<file path="src/rtl/usbpd_tx_retry_ctl.sv">
// USB PD protocol-layer transmit controller: launches one message on the PHY, waits for a matching GoodCRC, retries up to NRETRY times, and keeps per-SOP MessageID counters.
// Latency: an accepted tx_req gives tx_busy next cycle and phy_start the cycle after (line idle); each result pulse comes one cycle after the deciding rx_vld/timeout.
// Backpressure: tx_req is ignored while tx_busy; phy_start waits for cc_idle. USBPD_TXRETRY_SOPP_EN enables separate SOP'/SOP'' counters.
module usbpd_tx_retry_ctl #(
  parameter int TRCV_US = 1000,  // GoodCRC wait window in tick_us ticks (900..1100)
  parameter int NRETRY  = 2      // retries after the first attempt
) (
  input  logic        clk,
  input  logic        rst,
  input  logic        tick_us,
  input  logic        tx_req,
  input  logic [1:0]  tx_sop,
  output logic        tx_busy,
  output logic [2:0]  tx_msgid,
  output logic        phy_start,
  input  logic        phy_done,
  input  logic        cc_idle,
  input  logic        rx_vld,
  input  logic        rx_crc_ok,
  input  logic [1:0]  rx_sop,
  input  logic [15:0] rx_hdr,
  input  logic        msgid_clr,
  output logic        done_ok,
  output logic        done_fail,
  output logic        done_discard
);

  localparam int TW = $clog2(TRCV_US + 1);
  localparam int RW = (NRETRY > 0) ? $clog2(NRETRY + 1) : 1;
`ifdef USBPD_TXRETRY_SOPP_EN
  localparam int NSOP = 3;
`else
  localparam int NSOP = 1;
`endif

  typedef enum logic [2:0] {IDLE, WAIT_LINE, SEND, WAIT_CRC, FINISH} state_t;

  state_t        state, state_nxt;
  logic [1:0]    sop_q, sop_nxt;
  logic [2:0]    id_q, id_nxt;
  logic [TW-1:0] timer_q, timer_nxt;
  logic [RW-1:0] retry_q, retry_nxt;
  logic          clr_seen_q, clr_seen_nxt;
  logic [2:0]    cnt_q [NSOP];
  logic          inc_en;
  logic          phy_start_nxt, ok_nxt, fail_nxt, disc_nxt;
  logic          sop_legal;
  logic [2:0]    req_id;
  logic          rx_hit, gcrc_type, gcrc_match, timeout;
  logic          unused_hdr;

  // Header bits that play no part in GoodCRC recognition.
  assign unused_hdr = ^{rx_hdr[15], rx_hdr[8:5]};

`ifdef USBPD_TXRETRY_SOPP_EN
  assign sop_legal = (tx_sop != 2'd3);
`else
  assign sop_legal = (tx_sop == 2'd0);
`endif

  // Counter value a new request on tx_sop would be sent with.
  always_comb begin
    req_id = cnt_q[0];
`ifdef USBPD_TXRETRY_SOPP_EN
    if (tx_sop == 2'd1)      req_id = cnt_q[1];
    else if (tx_sop == 2'd2) req_id = cnt_q[2];
`endif
  end

  assign tx_busy  = (state != IDLE);
  assign tx_msgid = (state == IDLE) ? req_id : id_q;

  // A packet on our SOP with good CRC. A GoodCRC-type header with the wrong
  // MessageID is stale and simply ignored; any other message pre-empts us.
  assign rx_hit     = rx_vld & rx_crc_ok & (rx_sop == sop_q);
  assign gcrc_type  = (rx_hdr[4:0] == 5'b00001) & (rx_hdr[14:12] == 3'd0);
  assign gcrc_match = rx_hit & gcrc_type & (rx_hdr[11:9] == id_q);
  assign timeout    = (timer_q == TW'(TRCV_US));

  // Next-state, datapath updates and registered result/launch pulses.
  always_comb begin
    state_nxt     = state;
    sop_nxt       = sop_q;
    id_nxt        = id_q;
    timer_nxt     = timer_q;
    retry_nxt     = retry_q;
    clr_seen_nxt  = clr_seen_q | msgid_clr;
    inc_en        = 1'b0;
    phy_start_nxt = 1'b0;
    ok_nxt        = 1'b0;
    fail_nxt      = 1'b0;
    disc_nxt      = 1'b0;
    case (state)
      IDLE: begin
        clr_seen_nxt = msgid_clr;
        if (tx_req) begin
          if (sop_legal) begin
            sop_nxt   = tx_sop;
            id_nxt    = req_id;
            retry_nxt = '0;
            state_nxt = WAIT_LINE;
          end else begin
            fail_nxt = 1'b1;
          end
        end
      end
      WAIT_LINE: begin
        if (cc_idle) begin
          phy_start_nxt = 1'b1;
          state_nxt     = SEND;
        end
      end
      SEND: begin
        // Receive activity here is our own transmission echoed back.
        if (phy_done) begin
          timer_nxt = '0;
          state_nxt = WAIT_CRC;
        end
      end
      WAIT_CRC: begin
        if (tick_us && !timeout) timer_nxt = timer_q + TW'(1);
        // A counter cleared during the transaction stays cleared: the next
        // message after a soft/hard reset must start from ID 0.
        if (gcrc_match) begin
          ok_nxt    = 1'b1;
          inc_en    = ~clr_seen_q;
          state_nxt = FINISH;
        end else if (rx_hit && !gcrc_type) begin
          disc_nxt  = 1'b1;
          state_nxt = FINISH;
        end else if (timeout) begin
          if (retry_q < RW'(NRETRY)) begin
            retry_nxt = retry_q + RW'(1);
            state_nxt = WAIT_LINE;
          end else begin
            fail_nxt  = 1'b1;
            inc_en    = ~clr_seen_q;
            state_nxt = FINISH;
          end
        end
      end
      FINISH: state_nxt = IDLE;
      default: state_nxt = IDLE;
    endcase
  end

  // State, transaction context and output pulse registers.
  always_ff @(posedge clk or posedge rst) begin
    if (rst) begin
      state        <= IDLE;
      sop_q        <= 2'd0;
      id_q         <= 3'd0;
      timer_q      <= '0;
      retry_q      <= '0;
      clr_seen_q   <= 1'b0;
      phy_start    <= 1'b0;
      done_ok      <= 1'b0;
      done_fail    <= 1'b0;
      done_discard <= 1'b0;
    end else begin
      state        <= state_nxt;
      sop_q        <= sop_nxt;
      id_q         <= id_nxt;
      timer_q      <= timer_nxt;
      retry_q      <= retry_nxt;
      clr_seen_q   <= clr_seen_nxt;
      phy_start    <= phy_start_nxt;
      done_ok      <= ok_nxt;
      done_fail    <= fail_nxt;
      done_discard <= disc_nxt;
    end
  end

  // MessageID counters; a clear beats a coincident increment.
  always_ff @(posedge clk or posedge rst) begin
    if (rst) begin
      for (int i = 0; i < NSOP; i++) cnt_q[i] <= 3'd0;
    end else begin
      for (int i = 0; i < NSOP; i++) begin
        if (msgid_clr)                       cnt_q[i] <= 3'd0;
        else if (inc_en && sop_q == 2'(i))   cnt_q[i] <= cnt_q[i] + 3'd1;
      end
    end
  end

endmodule

</file>
<file path="config.mk">
export PLATFORM = ihp-sg13g2
export DESIGN_NAME = usbpd_tx_retry_ctl
export DESIGN_NICKNAME = d
export VERILOG_FILES = /design/src/rtl/usbpd_tx_retry_ctl.sv
export SDC_FILE = /design/constraint.sdc
export NUM_CORES = 1
export LEC_CHECK = 0
export ABC_AREA = 1
export BUFFER_PORTS_ARGS = -buffer_cell sg13g2_buf_2
export CAP_MARGIN = 20
export CORE_UTILIZATION = 35
export DETAILED_ROUTE_END_ITERATION = 7
export PLACE_DENSITY_LB_ADDON = 0.1
export SLEW_MARGIN = 5
export SYNTH_ARGS = -nofsm -noshare
export SYNTH_HDL_FRONTEND = slang
export SYNTH_SLANG_ARGS = --single-unit
</file>
<file path="constraint.sdc">
create_clock -name clk -period 1.3 [get_ports clk]
set_input_delay 0.26 -clock clk [delete_from_list [all_inputs] [get_ports clk]]
set_output_delay 0.26 -clock clk [all_outputs]
set_load 0.01 [all_outputs]
</file>
After elaboration in Yosys (flattened, before gate mapping)
Cells that the tools add are included.
{"block": "totals", "regBits": 28, "input_bits": 29, "out_inout_bits": 8, "memories": 0, "ramBits": 0, "elab_cells": 98, "romBits": 0, "latchBits": 0}
{"block": "classes", "div_mod_pow": 0, "order_cmp": 1, "shift": 0, "add_sub_neg": 3, "muxes": 42, "reduce_logical": 17, "mul": 0, "n_eq_ne": 17, "bitwise_logic": 7}
{"operator": "3-bit two-way mux", "count": 11}
{"operator": "10-bit two-way mux", "count": 2}
{"operator": "10-bit one-hot mux with 2 select lines", "count": 1}
{"operator": "1-bit two-way mux", "count": 19}
{"operator": "2-bit inequality test, second input constant", "count": 9}
{"operator": "2-bit two-way mux", "count": 6}
{"operator": "3-bit one-hot mux with 4 select lines", "count": 1}
{"operator": "10-bit by 1-bit adder with 10-bit output, second input constant", "count": 1}
{"operator": "10-bit == test, second input constant", "count": 1}
{"operator": "7-bit AND reduction", "count": 1}
{"operator": "3-bit by 2-bit == test with 1-bit output, second input constant", "count": 2}
{"operator": "3-bit logical NOT", "count": 2}
{"operator": "3-bit AND reduction", "count": 2}
{"operator": "2-bit nonzero test", "count": 3}
{"operator": "1-bit bitwise AND", "count": 5}
{"operator": "5-bit by 1-bit == test with 1-bit output, second input constant", "count": 1}
{"operator": "5-bit AND reduction", "count": 1}
{"operator": "2-bit logical NOT", "count": 2}
{"operator": "4-bit inequality test, second input constant", "count": 1}
{"operator": "2-bit one-hot mux with 2 select lines", "count": 1}
{"operator": "3-bit by 1-bit adder with 3-bit output, second input constant", "count": 1}
{"operator": "3-bit by 1-bit == test with 1-bit output, second input constant", "count": 1}
{"operator": "3-bit == test", "count": 1}
{"operator": "1-bit logical AND", "count": 3}
{"operator": "8 further kinds", "count": 9}

Longest topological paths before layout
Gate-level depths: netlist of run 1.
{"block": "logic_depth", "word_depth": 10, "depth_mapped": 11, "mapped_depth_nobuf": 11}

Worst setup path after synthesis of run 1
Ideal clock, no wire load.
{"block": "synth_path", "path_kind": "input to register", "start": "in rx_hdr[3]", "end": "reg cnt_q[1] in the netlist's numbering", "arrival_ps": 913, "path_stages": 10, "path_buffers": 0, "setup_time_ps": 118, "slack_ps": 269, "t_required_ps": 1182, "cell_sequence": "nor2_1 nor2b_1 nand2b_1 inv_1 nand3_1 nand2_1 nand2_2 nand2_1 nand2_1 nand2_1"}
{"block": "synth_via", "elab_chain_cells": 9, "word_cells_on_any_way": 11, "classes_between": "eq/ne: 1; mux: 3; bitwise: 3; reduce/logical: 4"}
{"item": "start, declared", "line": "21", "source": "input logic [15:0] rx_hdr,"}
{"item": "5-bit by 1-bit == test with 1-bit output (*)", "line": "76", "source": "assign gcrc_type = (rx_hdr[4:0] == 5'b00001) & (rx_hdr[14:12] == 3'd0);"}
{"item": "1-bit bitwise AND (*)", "line": "76"}
{"item": "1-bit logical NOT", "line": "128", "source": "end else if (rx_hit && !gcrc_type) begin"}
{"item": "1-bit logical AND", "line": "128"}
{"item": "1-bit two-way mux", "line": "128"}
{"item": "1-bit two-way mux (*)", "line": "124", "source": "if (gcrc_match) begin"}
{"item": "1-bit two-way mux (*)", "line": "93", "source": "case (state)"}
{"item": "1-bit logical AND (*)", "line": "181", "source": "else if (inc_en && sop_q == 2'(i)) cnt_q[i] <= cnt_q[i] + 3'd1;"}
{"item": "2-bit nonzero test (no line) (*)"}
{"item": "end signal, assigned by index", "line": "181"}
{"item": "end, declared", "line": "44", "source": "logic [2:0] cnt_q [NSOP];"}
Every way passes the cells marked *; elsewhere a longest branch is shown, timed or not.
A chain may end at the register's enable or synchronous reset.

Worst setup path after layout of run 1
{"block": "layout_path", "start": "reg state[1]", "end": "out tx_msgid[0]"}
{"block": "layout_via", "elab_chain_cells": 2}
{"item": "start, declared", "line": "38", "source": "state_t state, state_nxt;"}
{"item": "start signal, assigned", "line": "161", "source": "state <= state_nxt;"}
{"item": "3-bit logical NOT", "line": "71", "source": "assign tx_msgid = (state == IDLE) ? req_id : id_q;"}
{"item": "3-bit two-way mux", "line": "71"}
{"item": "end, declared", "line": "14", "source": "output logic [2:0] tx_msgid,"}
Every way passes these cells.

==> results of run 1 <==
## worst max-delay path: stages, from the launching register on
cell	delay (ps)
dfrbpq_1	180
inv_1	70
nand3_1	150
buf_4	130
o21ai_1	100
buf_2	110
## what timing repair did
item / CTS / global route
setup buffers: 0 / 0
resized for setup: 0 / 4
setup endpoints to repair: 0 / 10
## kinds of logic (layout without fill, tap and decap cells)
logic type | count (synthesis) | count (layout) | synth area share, %
AND/OR/NAND/NOR | 120 | 120 | 34.5
XOR/XNOR | 6 | 6 | 2.98
buffers and inverters | 29 | 75 | 6.63
AO/OA/AOI/OAI | 27 | 27 | 8.99
flip-flops | 28 | 28 | 46.9
## power by group through the flow
| stage | Sequential, W | Clock, W | Combinational [W] |
|---|---|---|---|
| finish | 0.00150 | 0.000320 | 0.000766 |
| global route | 0.00153 | 0.000362 | 0.000892 |
| CTS | 0.00151 | 0.000330 | 0.000768 |
| detailed placement | 0.00152 | 0 | 0.000765 |
| global placement | 0.00152 | 0 | 0.000757 |
| floorplan | 0.00151 | 0 | 0.000569 |
## metal layers
metal   vias to the layer above  wire [µm]  global-route usage (%)
Metal3                        4       2120                    7.70
Metal5                        -          0                       0
Metal4                        0         10                       0
Metal2                      542       2980                    11.8
Metal1                      789          -                       -
## sequential cells by signal (all words and copies together) (netlist names)
signal,flops
timer_q,10
cnt_q,3
id_q,3
state,3
retry_q,2
sop_q,2
clr_seen_q,1
done_discard,1
done_fail,1
done_ok,1
phy_start,1
## cell type report
class,count,area [µm²]
Inverter,26,147
Clock buffer,5,72.6
Multi-Input combinational cell,153,1360
Timing Repair Buffer,44,386
Fill cell,509,4550
Sequential cell,28,1370
## placed cells by master (no fill, tap or decap), types with 2 or more instances in the layout
cell type / instances
nand2_2: 2
nor2_2: 3
nor3_2: 2
a21o_1: 2
inv_1: 23
buf_4: 6
buf_1: 10
nor2b_1: 8
nand4_1: 5
nor2_1: 25
nand2_1: 45
xnor2_1: 5
buf_2: 33
nand2b_1: 7
inv_2: 3
a21oi_1: 9
o21ai_1: 14
nand3_1: 12
dfrbpq_1: 28
nor3_1: 6
## worst max-delay path by stage
stage / start / to / slack, ps / cells past startpoint
detailed placement: rx_hdr[3] / cnt_q[1]$_DFFE_PP0P_ / 90 / 11
floorplan: rx_hdr[3] / cnt_q[1]$_DFFE_PP0P_ / 270 / 10
CTS: state[1]$_DFFE_PP0P_ / tx_msgid[0] / 5 / 5
finish: state[1]$_DFFE_PP0P_ / tx_msgid[0] / 110 / 5
global placement: rx_sop[1] / cnt_q[1]$_DFFE_PP0P_ / 80 / 11
global route: sop_q[0]$_DFFE_PP0P_ / cnt_q[1]$_DFFE_PP0P_ / 2 / 10
## per-stage QoR
| step | instances | utilization, % | worst slack [ps] | area (µm²) |
|---|---|---|---|---|
| 6_report | 256 | 42.4 | 106 | 3340 |
| 5_1_grt | 256 | 42.4 | 2.49 | 3340 |
| 4_1_cts | 256 | 42.2 | 5.43 | 3330 |
| 3_5_place_dp | 251 | 41.3 | 85.3 | 3260 |
| 3_3_place_gp | 251 | 41.3 | 78.4 | 3260 |
| 2_1_floorplan | 210 | - | 269 | 2930 |
==> key figures, run 1 <==
Worst setup path
  • Max FO, Critical Path: 8
  • CP arrival: 930 ps
  • Worst endpoint required time: 1040 ps
  • End of the worst register-to-register path: cnt_q[1]$_DFFE_PP0P_
  • FF-to-FF path depth: 10
  • Critical R2R Launch: sop_q[1]$_DFFE_PP0P_
  • CP Class: reg2out
  • Flop2flop setup slack: 190 ps
  • Worst setup SP type: flip-flop
  • Critical path capture point type: primary output

Drt
  • Number of vias per cell: 5.21
  • Drt drc: 0
  • Via count: 1335
  • Number of detailed-route iterations in the first pass: 4
  • Routed WL per cell: 19.9 µm
  • Initial DRC count: 58
  • Antenna Nets Post-Route: 0
  • Routed wire length: 5.11 mm

Die
  • Die ar.: 16000 µm²
  • Num ports: 37
  • FP Rows: 23
  • Starting Density: 37.1%
  • Tapcell Cnt: 0
  • Die width: 126 µm
  • Die height: 126 µm
  • Core area: 7890 µm²

Timing
  • RSZ-0062 raised after global routing: no
  • Final setup viols: 0
  • Pins over their fanout limit: 0
  • F_max: 0.837 GHz
  • Final Hold Viols: 0
  • Final clock skew: 4.50 ps
  • Worst slew margin: 91.3%
  • Actual slew at the worst max-slew pin: 218 ps
  • Final Hold Slack: 225 ps
  • Slew Limit Fails: 0
  • Post-route clock period utilization: 91.9%
  • Post-route setup TNS: 0 ps
  • Crit path time final: 1190 ps

Power
  • Switching share of power: 27.7%
  • Max VDD drop: 8.84 mV
  • Pint: 0.00187 W
  • P per Cell Area: 775 nW/µm²
  • Static Leak: 293 nW
  • NetSw: 0.000716 W
  • Logic pwr share: 29.6%
  • Share of total power in the clock network: 12.3%
  • Seq pwr share: 58.1%
  • Power Total: 0.00259 W

Synthesis
  • Yosys reg bits: 28
  • Mean Syn Cell Area: 13.9 µm²
  • Post-synth top flop: dfrbpq_1
  • Library cells used by synthesis: 28
  • Syn_nets: 239
  • Largest cells by area after synthesis: dfrbpq_1, nand2_1, nor2_1, o21ai_1, inv_1
  • Dominant cell type by area after synthesis: dfrbpq_1
  • Post-synth top cells: nand2_1, dfrbpq_1, nor2_1
  • Seq/Total Area, Yosys: 46.9%
  • Post-synthesis cell count: 210
  • Post-synth design cell area: 2930 µm²
  • Most numerous cell in the Yosys netlist: nand2_1
  • Synth top area share: 46.9%
  • Yosys Warn Count: 1

Clocking
  • Post-CTS Hold Buffers: 0
  • H-tree depth: 2
  • Clock root cell: buf_4
  • Clock sinks: 28
  • TritonCTS Buffers: 5
  • Max clock buf depth: 2
  • Reg clk slew, reported paths: 50 ps
  • CTS tree: done
  • Clock Latency Late Sink: 200 ps

GRT
  • Vias in the first global route: 1457
  • Gr ovfl total: 0
  • Largest net degree at the start of global routing: 9
  • GRT Resource Usage Total: 4.76%
  • Global-route wire length before repair: 8.50 mm
  • Initial antenna violation count: 0

Place
  • Port bufs: 31
  • Post-DP HPWL: 4.26 mm
  • Placer Congestion: 0.498

Worst hold path
  • Worst hold path stage count: 2
  • HP Start: msgid_clr
  • Worst Hold Endpoint: clr_seen_q$_DFF_PP0_
  • Hold crit path type: in2reg

Finish
  • Layout cell share with drive strength beyond 1: 20.3%
  • Nets: 287
  • Layout area overhead: 14.2%
  • Diodes inserted: 0

Flow run
  • Max-cap violation count: 0

Run status
  • Outcome: finished, final reports clean
Power figures use the tool's default switching activity.
==> run 2, diff against run 1 <==
--- a/config.mk
+++ b/config.mk
@@ -10,7 +10,7 @@
 export CAP_MARGIN = 20
 export CORE_UTILIZATION = 35
 export DETAILED_ROUTE_END_ITERATION = 7
-export PLACE_DENSITY_LB_ADDON = 0.1
+export PLACE_DENSITY_LB_ADDON = 0.12
 export SLEW_MARGIN = 5
 export SYNTH_ARGS = -nofsm -noshare
 export SYNTH_HDL_FRONTEND = slang
==> key figures, run 2 (synthesis gave the netlist of run 1 again) <==
Die
  • Num ports: 37 (unchanged)
  • Tapcell Cnt: 0 (unchanged)
  • Starting Density: 37.1% (unchanged)
  • Die ar.: 16000 µm² (unchanged)
  • FP Rows: 23 (unchanged)
  • Die width: 126 µm (unchanged)
  • Core area: 7890 µm² (unchanged)
  • Die height: 126 µm (unchanged)

Timing
  • Pins over their fanout limit: 0 (unchanged)
  • Slew Limit Fails: 0 (unchanged)
  • Final setup viols: 0 (unchanged)
  • Post-route clock period utilization: 91.5% (-0.32 points)
  • Worst slew margin: 90.7% (-0.62 points)
  • Final clock skew: 6.34 ps (+1.84 ps)
  • Actual slew at the worst max-slew pin: 234 ps (+15.6 ps)
  • Final Hold Viols: 0 (unchanged)
  • Final Hold Slack: 213 ps (-12.2 ps)
  • F_max: 0.840 GHz (+0.35%)
  • Crit path time final: 1190 ps (-4.20 ps)

Clocking
  • Clock Latency Late Sink: 200 ps (about the same)
  • TritonCTS Buffers: 5 (unchanged)
  • Reg clk slew, reported paths: 50 ps (about the same)
  • CTS tree: done
  • Clock root cell: buf_4
  • Clock sinks: 28 (unchanged)
  • Max clock buf depth: 2 (unchanged)
  • H-tree depth: 2 (unchanged)

Power
  • Pint: 0.00187 W (about the same)
  • P per Cell Area: 778 nW/µm² (+0.38%)
  • NetSw: 0.000725 W (+1.2%)
  • Static Leak: 289 nW (-1.2%)
  • Switching share of power: 27.9% (+0.23 points)
  • Logic pwr share: 29.7% (about the same)
  • Share of total power in the clock network: 12.4% (about the same)
  • Seq pwr share: 57.9% (-0.2 points)
  • Max VDD drop: 11.8 mV (+33%)

Finish
  • Max FFs per register: 10 (unchanged)
  • Largest Register: timer_q
  • Commonest non-fill, non-tap cells in the layout: nand2_1, buf_2, dfrbpq_1, nor2_1, inv_1
  • Diodes inserted: 0 (unchanged)
  • Final core utilization: 42.4% (about the same)
  • Layout area overhead: 14.1% (about the same)
  • Layout cell share with drive strength beyond 1: 21.2% (+0.86 points)
  • Nets: 286 (-0.35%)
  • Most common cell after layout, fill and taps aside: nand2_1

Place
  • Post-DP HPWL: 4.27 mm (+0.16%)
  • Placer Congestion: 0.498 (+0.12%)
  • Port bufs: 31 (unchanged)

Worst setup path
  • CP arrival: 930 ps (about the same)
  • Critical path capture point type: primary output
  • Worst endpoint required time: 1040 ps (about the same)
  • CP Class: reg2out
  • Max FO, Critical Path: 8 (unchanged)
  • Worst setup SP type: flip-flop

GRT
  • Global-route wire length before repair: 8.68 mm (+2.1%)
  • Vias in the first global route: 1493 (+2.5%)
  • Gr ovfl total: 0 (unchanged)
  • Initial antenna violation count: 0 (unchanged)
  • Largest net degree at the start of global routing: 9 (unchanged)
  • GRT Resource Usage Total: 4.96% (+0.19 points)

Drt
  • Drt drc: 0 (unchanged)
  • Number of detailed-route iterations in the first pass: 4 (unchanged)
  • Number of vias per cell: 5.47 (+4.9%)
  • Antenna Nets Post-Route: 0 (unchanged)
  • Routed WL per cell: 20.5 µm (+3.0%)
  • Routed wire length: 5.24 mm (+2.6%)
  • Initial DRC count: 49 (-16%)
  • Via count: 1395 (+4.5%)

Worst hold path
  • Hold crit path type: in2reg

Flow run
  • Max-cap violation count: 0 (unchanged)

Run status
  • Outcome: finished, final reports clean
## run 2: worst max-delay path, cell delays in order (launching register included)
cell and delay, ps:
dfrbpq_1 190, inv_1 70, nand3_1 140, buf_4 130
o21ai_1 90, buf_2 110
## run 2: final timing paths
kind,end,cells past startpoint,slack (ps),from
min in group asynchronous,sop_q[1]$_DFFE_PP0P_,2,420,rst
worst max-delay path,tx_msgid[1],5,110,state[1]$_DFFE_PP0P_
worst min-delay path,phy_start$_DFF_PP0_,2,210,cc_idle
max in group asynchronous,timer_q[5]$_DFFE_PP0P_,3,580,rst
worst max register to register,timer_q[5]$_DFFE_PP0P_,9,160,state[0]$_DFFE_PP0P_
worst min register to register,timer_q[3]$_DFFE_PP0P_,2,300,timer_q[3]$_DFFE_PP0P_
## run 2: cell type report
| cell class | instances | area, µm² |
|---|---|---|
| timing repair buffer | 43 | 381 |
| sequential | 28 | 1370 |
| clock buffer | 5 | 72.6 |
| multi-input combinational | 153 | 1370 |
| fill | 531 | 4550 |
| inverter | 26 | 147 |
## run 2: per-layer routing
layer | wire length [µm] | GRT usage [%]
Metal2 | 2960 | 12.3
Metal3 | 2250 | 8.04
Metal4 | 29 | 0
Metal5 | 0 | 0
## run 2: per-stage QoR
stage | cells | instance area [µm²] | total power (W) | worst slack (ps) | setup TNS, ps
floorplan | 210 | 2930 | 0.00208 | 269 | 0
finish | 255 | 3340 | 0.00260 | 110 | 0
global placement | 250 | 3250 | 0.00228 | 80.2 | 0
detailed placement | 250 | 3250 | 0.00229 | 72.3 | 0
global route | 255 | 3340 | 0.00278 | -7.98 | -7.98
CTS | 255 | 3330 | 0.00262 | 31.9 | 0
## run 2: repair_timing
action,in CTS,in global routing
setup endpoints to repair,0,10
setup buffers,0,0
hold buffers,0,0
resized for setup,0,4
## run 2: power groups by stage
stage / combinational, W / clock [W] / sequential (W)
floorplan: 0.000569 / 0 / 0.00151
global placement: 0.000762 / 0 / 0.00152
detailed placement: 0.000769 / 0 / 0.00152
CTS: 0.000773 / 0.000340 / 0.00151
global route: 0.000887 / 0.000372 / 0.00152
finish: 0.000771 / 0.000323 / 0.00151
==> run 3, diff against run 2 <==
--- a/config.mk
+++ b/config.mk
@@ -11,6 +11,7 @@
 export CORE_UTILIZATION = 35
 export DETAILED_ROUTE_END_ITERATION = 7
 export PLACE_DENSITY_LB_ADDON = 0.12
+export SETUP_SLACK_MARGIN = 0.5
 export SLEW_MARGIN = 5
 export SYNTH_ARGS = -nofsm -noshare
 export SYNTH_HDL_FRONTEND = slang
==> constraint.sdc (replaced) <==
create_clock -name clk -period 0.99 [get_ports clk]
set_input_delay 0.198 -clock clk [delete_from_list [all_inputs] [get_ports clk]]
set_output_delay 0.198 -clock clk [all_outputs]
set_load 0.01 [all_outputs]
==> key figures, run 3 (synthesis gave the netlist of run 1 again) <==
Place
  • Post-DP Area: 3660 µm² (+13%)
  • Placer Congestion: 0.536 (+7.5%)
  • Post-DP HPWL: 4.54 mm (+6.2%)
  • Placed Cells: 295 (+18%)
  • Port bufs: 31 (unchanged)

Clocking
  • Clock root cell: buf_4
  • Reg clk slew, reported paths: 50 ps (about the same)
  • Max clock buf depth: 2 (unchanged)
  • H-tree depth: 2 (unchanged)
  • Clock sinks: 28 (unchanged)
  • CTS tree: done
  • TritonCTS Buffers: 5 (unchanged)
  • Clock Latency Late Sink: 200 ps (about the same)

Finish
  • Final instance area: 4020 µm² (+20%)
  • Diodes inserted: 0 (unchanged)
  • Max FFs per register: 10 (unchanged)
  • Nets: 344 (+20%)
  • Largest Register: timer_q
  • Layout cell share with drive strength beyond 1: 34.2% (+13 points)
  • Layout area overhead: 37.3%
  • Commonest non-fill, non-tap cells in the layout: buf_1, buf_2, nand2_1, dfrbpq_1, inv_1
  • Most common cell after layout, fill and taps aside: buf_1
  • FILL cells: 487 (-8.3%)
  • Final std cells w/o fill: 313 (+23%)

GRT
  • Largest net degree at the start of global routing: 9 (unchanged)
  • Initial antenna violation count: 0 (unchanged)
  • Global-route wire length before repair: 9.24 mm (+6.5%)
  • Vias in the first global route: 1619 (+8.4%)
  • GRT Resource Usage Total: 5.23% (+0.27 points)
  • Gr ovfl total: 0 (unchanged)

Drt
  • Drt drc: 0 (unchanged)
  • Routed wire length: 5.89 mm (+12%)
  • Initial DRC count: 39 (-20%)
  • Routed WL per cell: 18.8 µm (-8.4%)
  • Via count: 1571 (+13%)
  • Number of detailed-route iterations in the first pass: 4 (unchanged)
  • Antenna Nets Post-Route: 0 (unchanged)
  • Number of vias per cell: 5.02 (-8.3%)

Worst setup path
  • CP Class: reg2out
  • Critical path capture point type: primary output
  • CP arrival: 900 ps (-30 ps)
  • Max FO, Critical Path: 8 (unchanged)
  • FF-to-FF path depth: 10 (+1)
  • Worst setup SP type: flip-flop
  • Worst endpoint required time: 790 ps (-250 ps)

Run status
  • Violated checks: setup timing
  • Outcome: finished, violations left

Timing
  • Setup ws final: -105 ps (-215 ps)
  • Final setup viols: 23 (+23)
  • Post-route setup TNS: -1620 ps (-1620 ps)
  • F_max: 0.913 GHz
  • Worst slew margin: 91.5% (+0.80 points)
  • RSZ-0062 raised after global routing: yes
  • Final clock skew: 5.77 ps (-0.568 ps)
  • Post-route clock period utilization: 111%
  • Slew Limit Fails: 0 (unchanged)
  • Crit path time final: 1100 ps
  • Actual slew at the worst max-slew pin: 214 ps (-20.0 ps)
  • Final Hold Viols: 0 (unchanged)
  • Pins over their fanout limit: 0 (unchanged)

Die
  • FP Rows: 23 (unchanged)
  • Tapcell Cnt: 0 (unchanged)
  • Num ports: 37 (unchanged)
  • Die width: 126 µm (unchanged)
  • Die ar.: 16000 µm² (unchanged)
  • Starting Density: 37.1% (unchanged)
  • Die height: 126 µm (unchanged)
  • Core area: 7890 µm² (unchanged)

Worst hold path
  • Hold crit path type: in2reg
  • Worst hold path stage count: 2 (unchanged)

Flow run
  • Max-cap violation count: 0 (unchanged)

Power
  • Static Leak: 259 nW (-10%)
  • Max VDD drop: 6.93 mV (-41%)
  • P per Cell Area: 1000 nW/µm² (+29%)
-- run 3: cell count changes in the layout (fill, tap and decap cells not counted), sizes merged --
| cell | previous run | this run |
|---|---|---|
| buf | 48 | 106 |
-- run 3: through the flow --
| step | total power (W) | util, % | hold slack (ps) | worst slack [ps] |
|---|---|---|---|---|
| 3_3_place_gp | 0.00323 | 46.4 | 297 | -125 |
| 5_1_grt | 0.00427 | 50.9 | 156 | -199 |
| 6_report | 0.00402 | 50.9 | 168 | -105 |
| 4_1_cts | 0.00398 | 50.1 | 163 | -118 |
| 2_1_floorplan | 0.00278 | - | 278 | 2.88 |
| 3_5_place_dp | 0.00324 | 46.4 | 302 | -124 |
-- run 3: critical path, stage by stage (launching register included) --
cell	delay (ps)
dfrbpq_2	200
inv_2	30
buf_2	70
nand3_1	90
buf_4	120
o21ai_1	90
buf_2	100
-- run 3: final timing paths --
| kind | slack (ps) | startpoint | to |
|---|---|---|---|
| max reg2reg | -90 | state[1]$_DFFE_PP0P_ | timer_q[2]$_DFFE_PP0P_ |
| min | 170 | msgid_clr | clr_seen_q$_DFF_PP0_ |
| min reg2reg | 310 | retry_q[0]$_DFFE_PP0P_ | retry_q[0]$_DFFE_PP0P_ |
| max in group asynchronous | 560 | rst | retry_q[0]$_DFFE_PP0P_ |
| min in group asynchronous | 220 | rst | cnt_q[0]$_DFFE_PP0P_ |
| max | -110 | state[0]$_DFFE_PP0P_ | tx_msgid[1] |
-- run 3: area by class of cell --
| cell class | instances | area (µm²) | share of cell area (%) |
|---|---|---|---|
| multi-input combinational | 153 | 1480 | 36.9 |
| sequential | 28 | 1380 | 34.4 |
| timing repair buffer | 101 | 914 | 22.8 |
| inverter | 26 | 165 | 4.11 |
| clock buffer | 5 | 72.6 | 1.81 |
-- run 3: routing by layer --
metal / wire length, µm / global-route usage, % / part of all wire, % / up-vias
Metal3: 2760 / 9.19 / 47 / 14
Metal5: 0 / 0 / 0 / -
Metal2: 3010 / 11.8 / 51 / 646
Metal1: - / - / - / 911
Metal4: 122 / 0.179 / 2.1 / 0
-- run 3: where the power goes --
part	switching [W]	total, W	internal (W)
logic	0.000804	0.00162	0.000814
registers	0.0000978	0.00198	0.00188
clock network	0.000241	0.000428	0.000187
-- run 3: timing repair --
| item | CTS | global route |
|---|---|---|
| endpoints found under the setup margin | 36 | 36 |
| hold buffers | 0 | 0 |
| pin swaps | 11 | 7 |
| setup buffers | 10 | 3 |
| resized for setup | 31 | 14 |
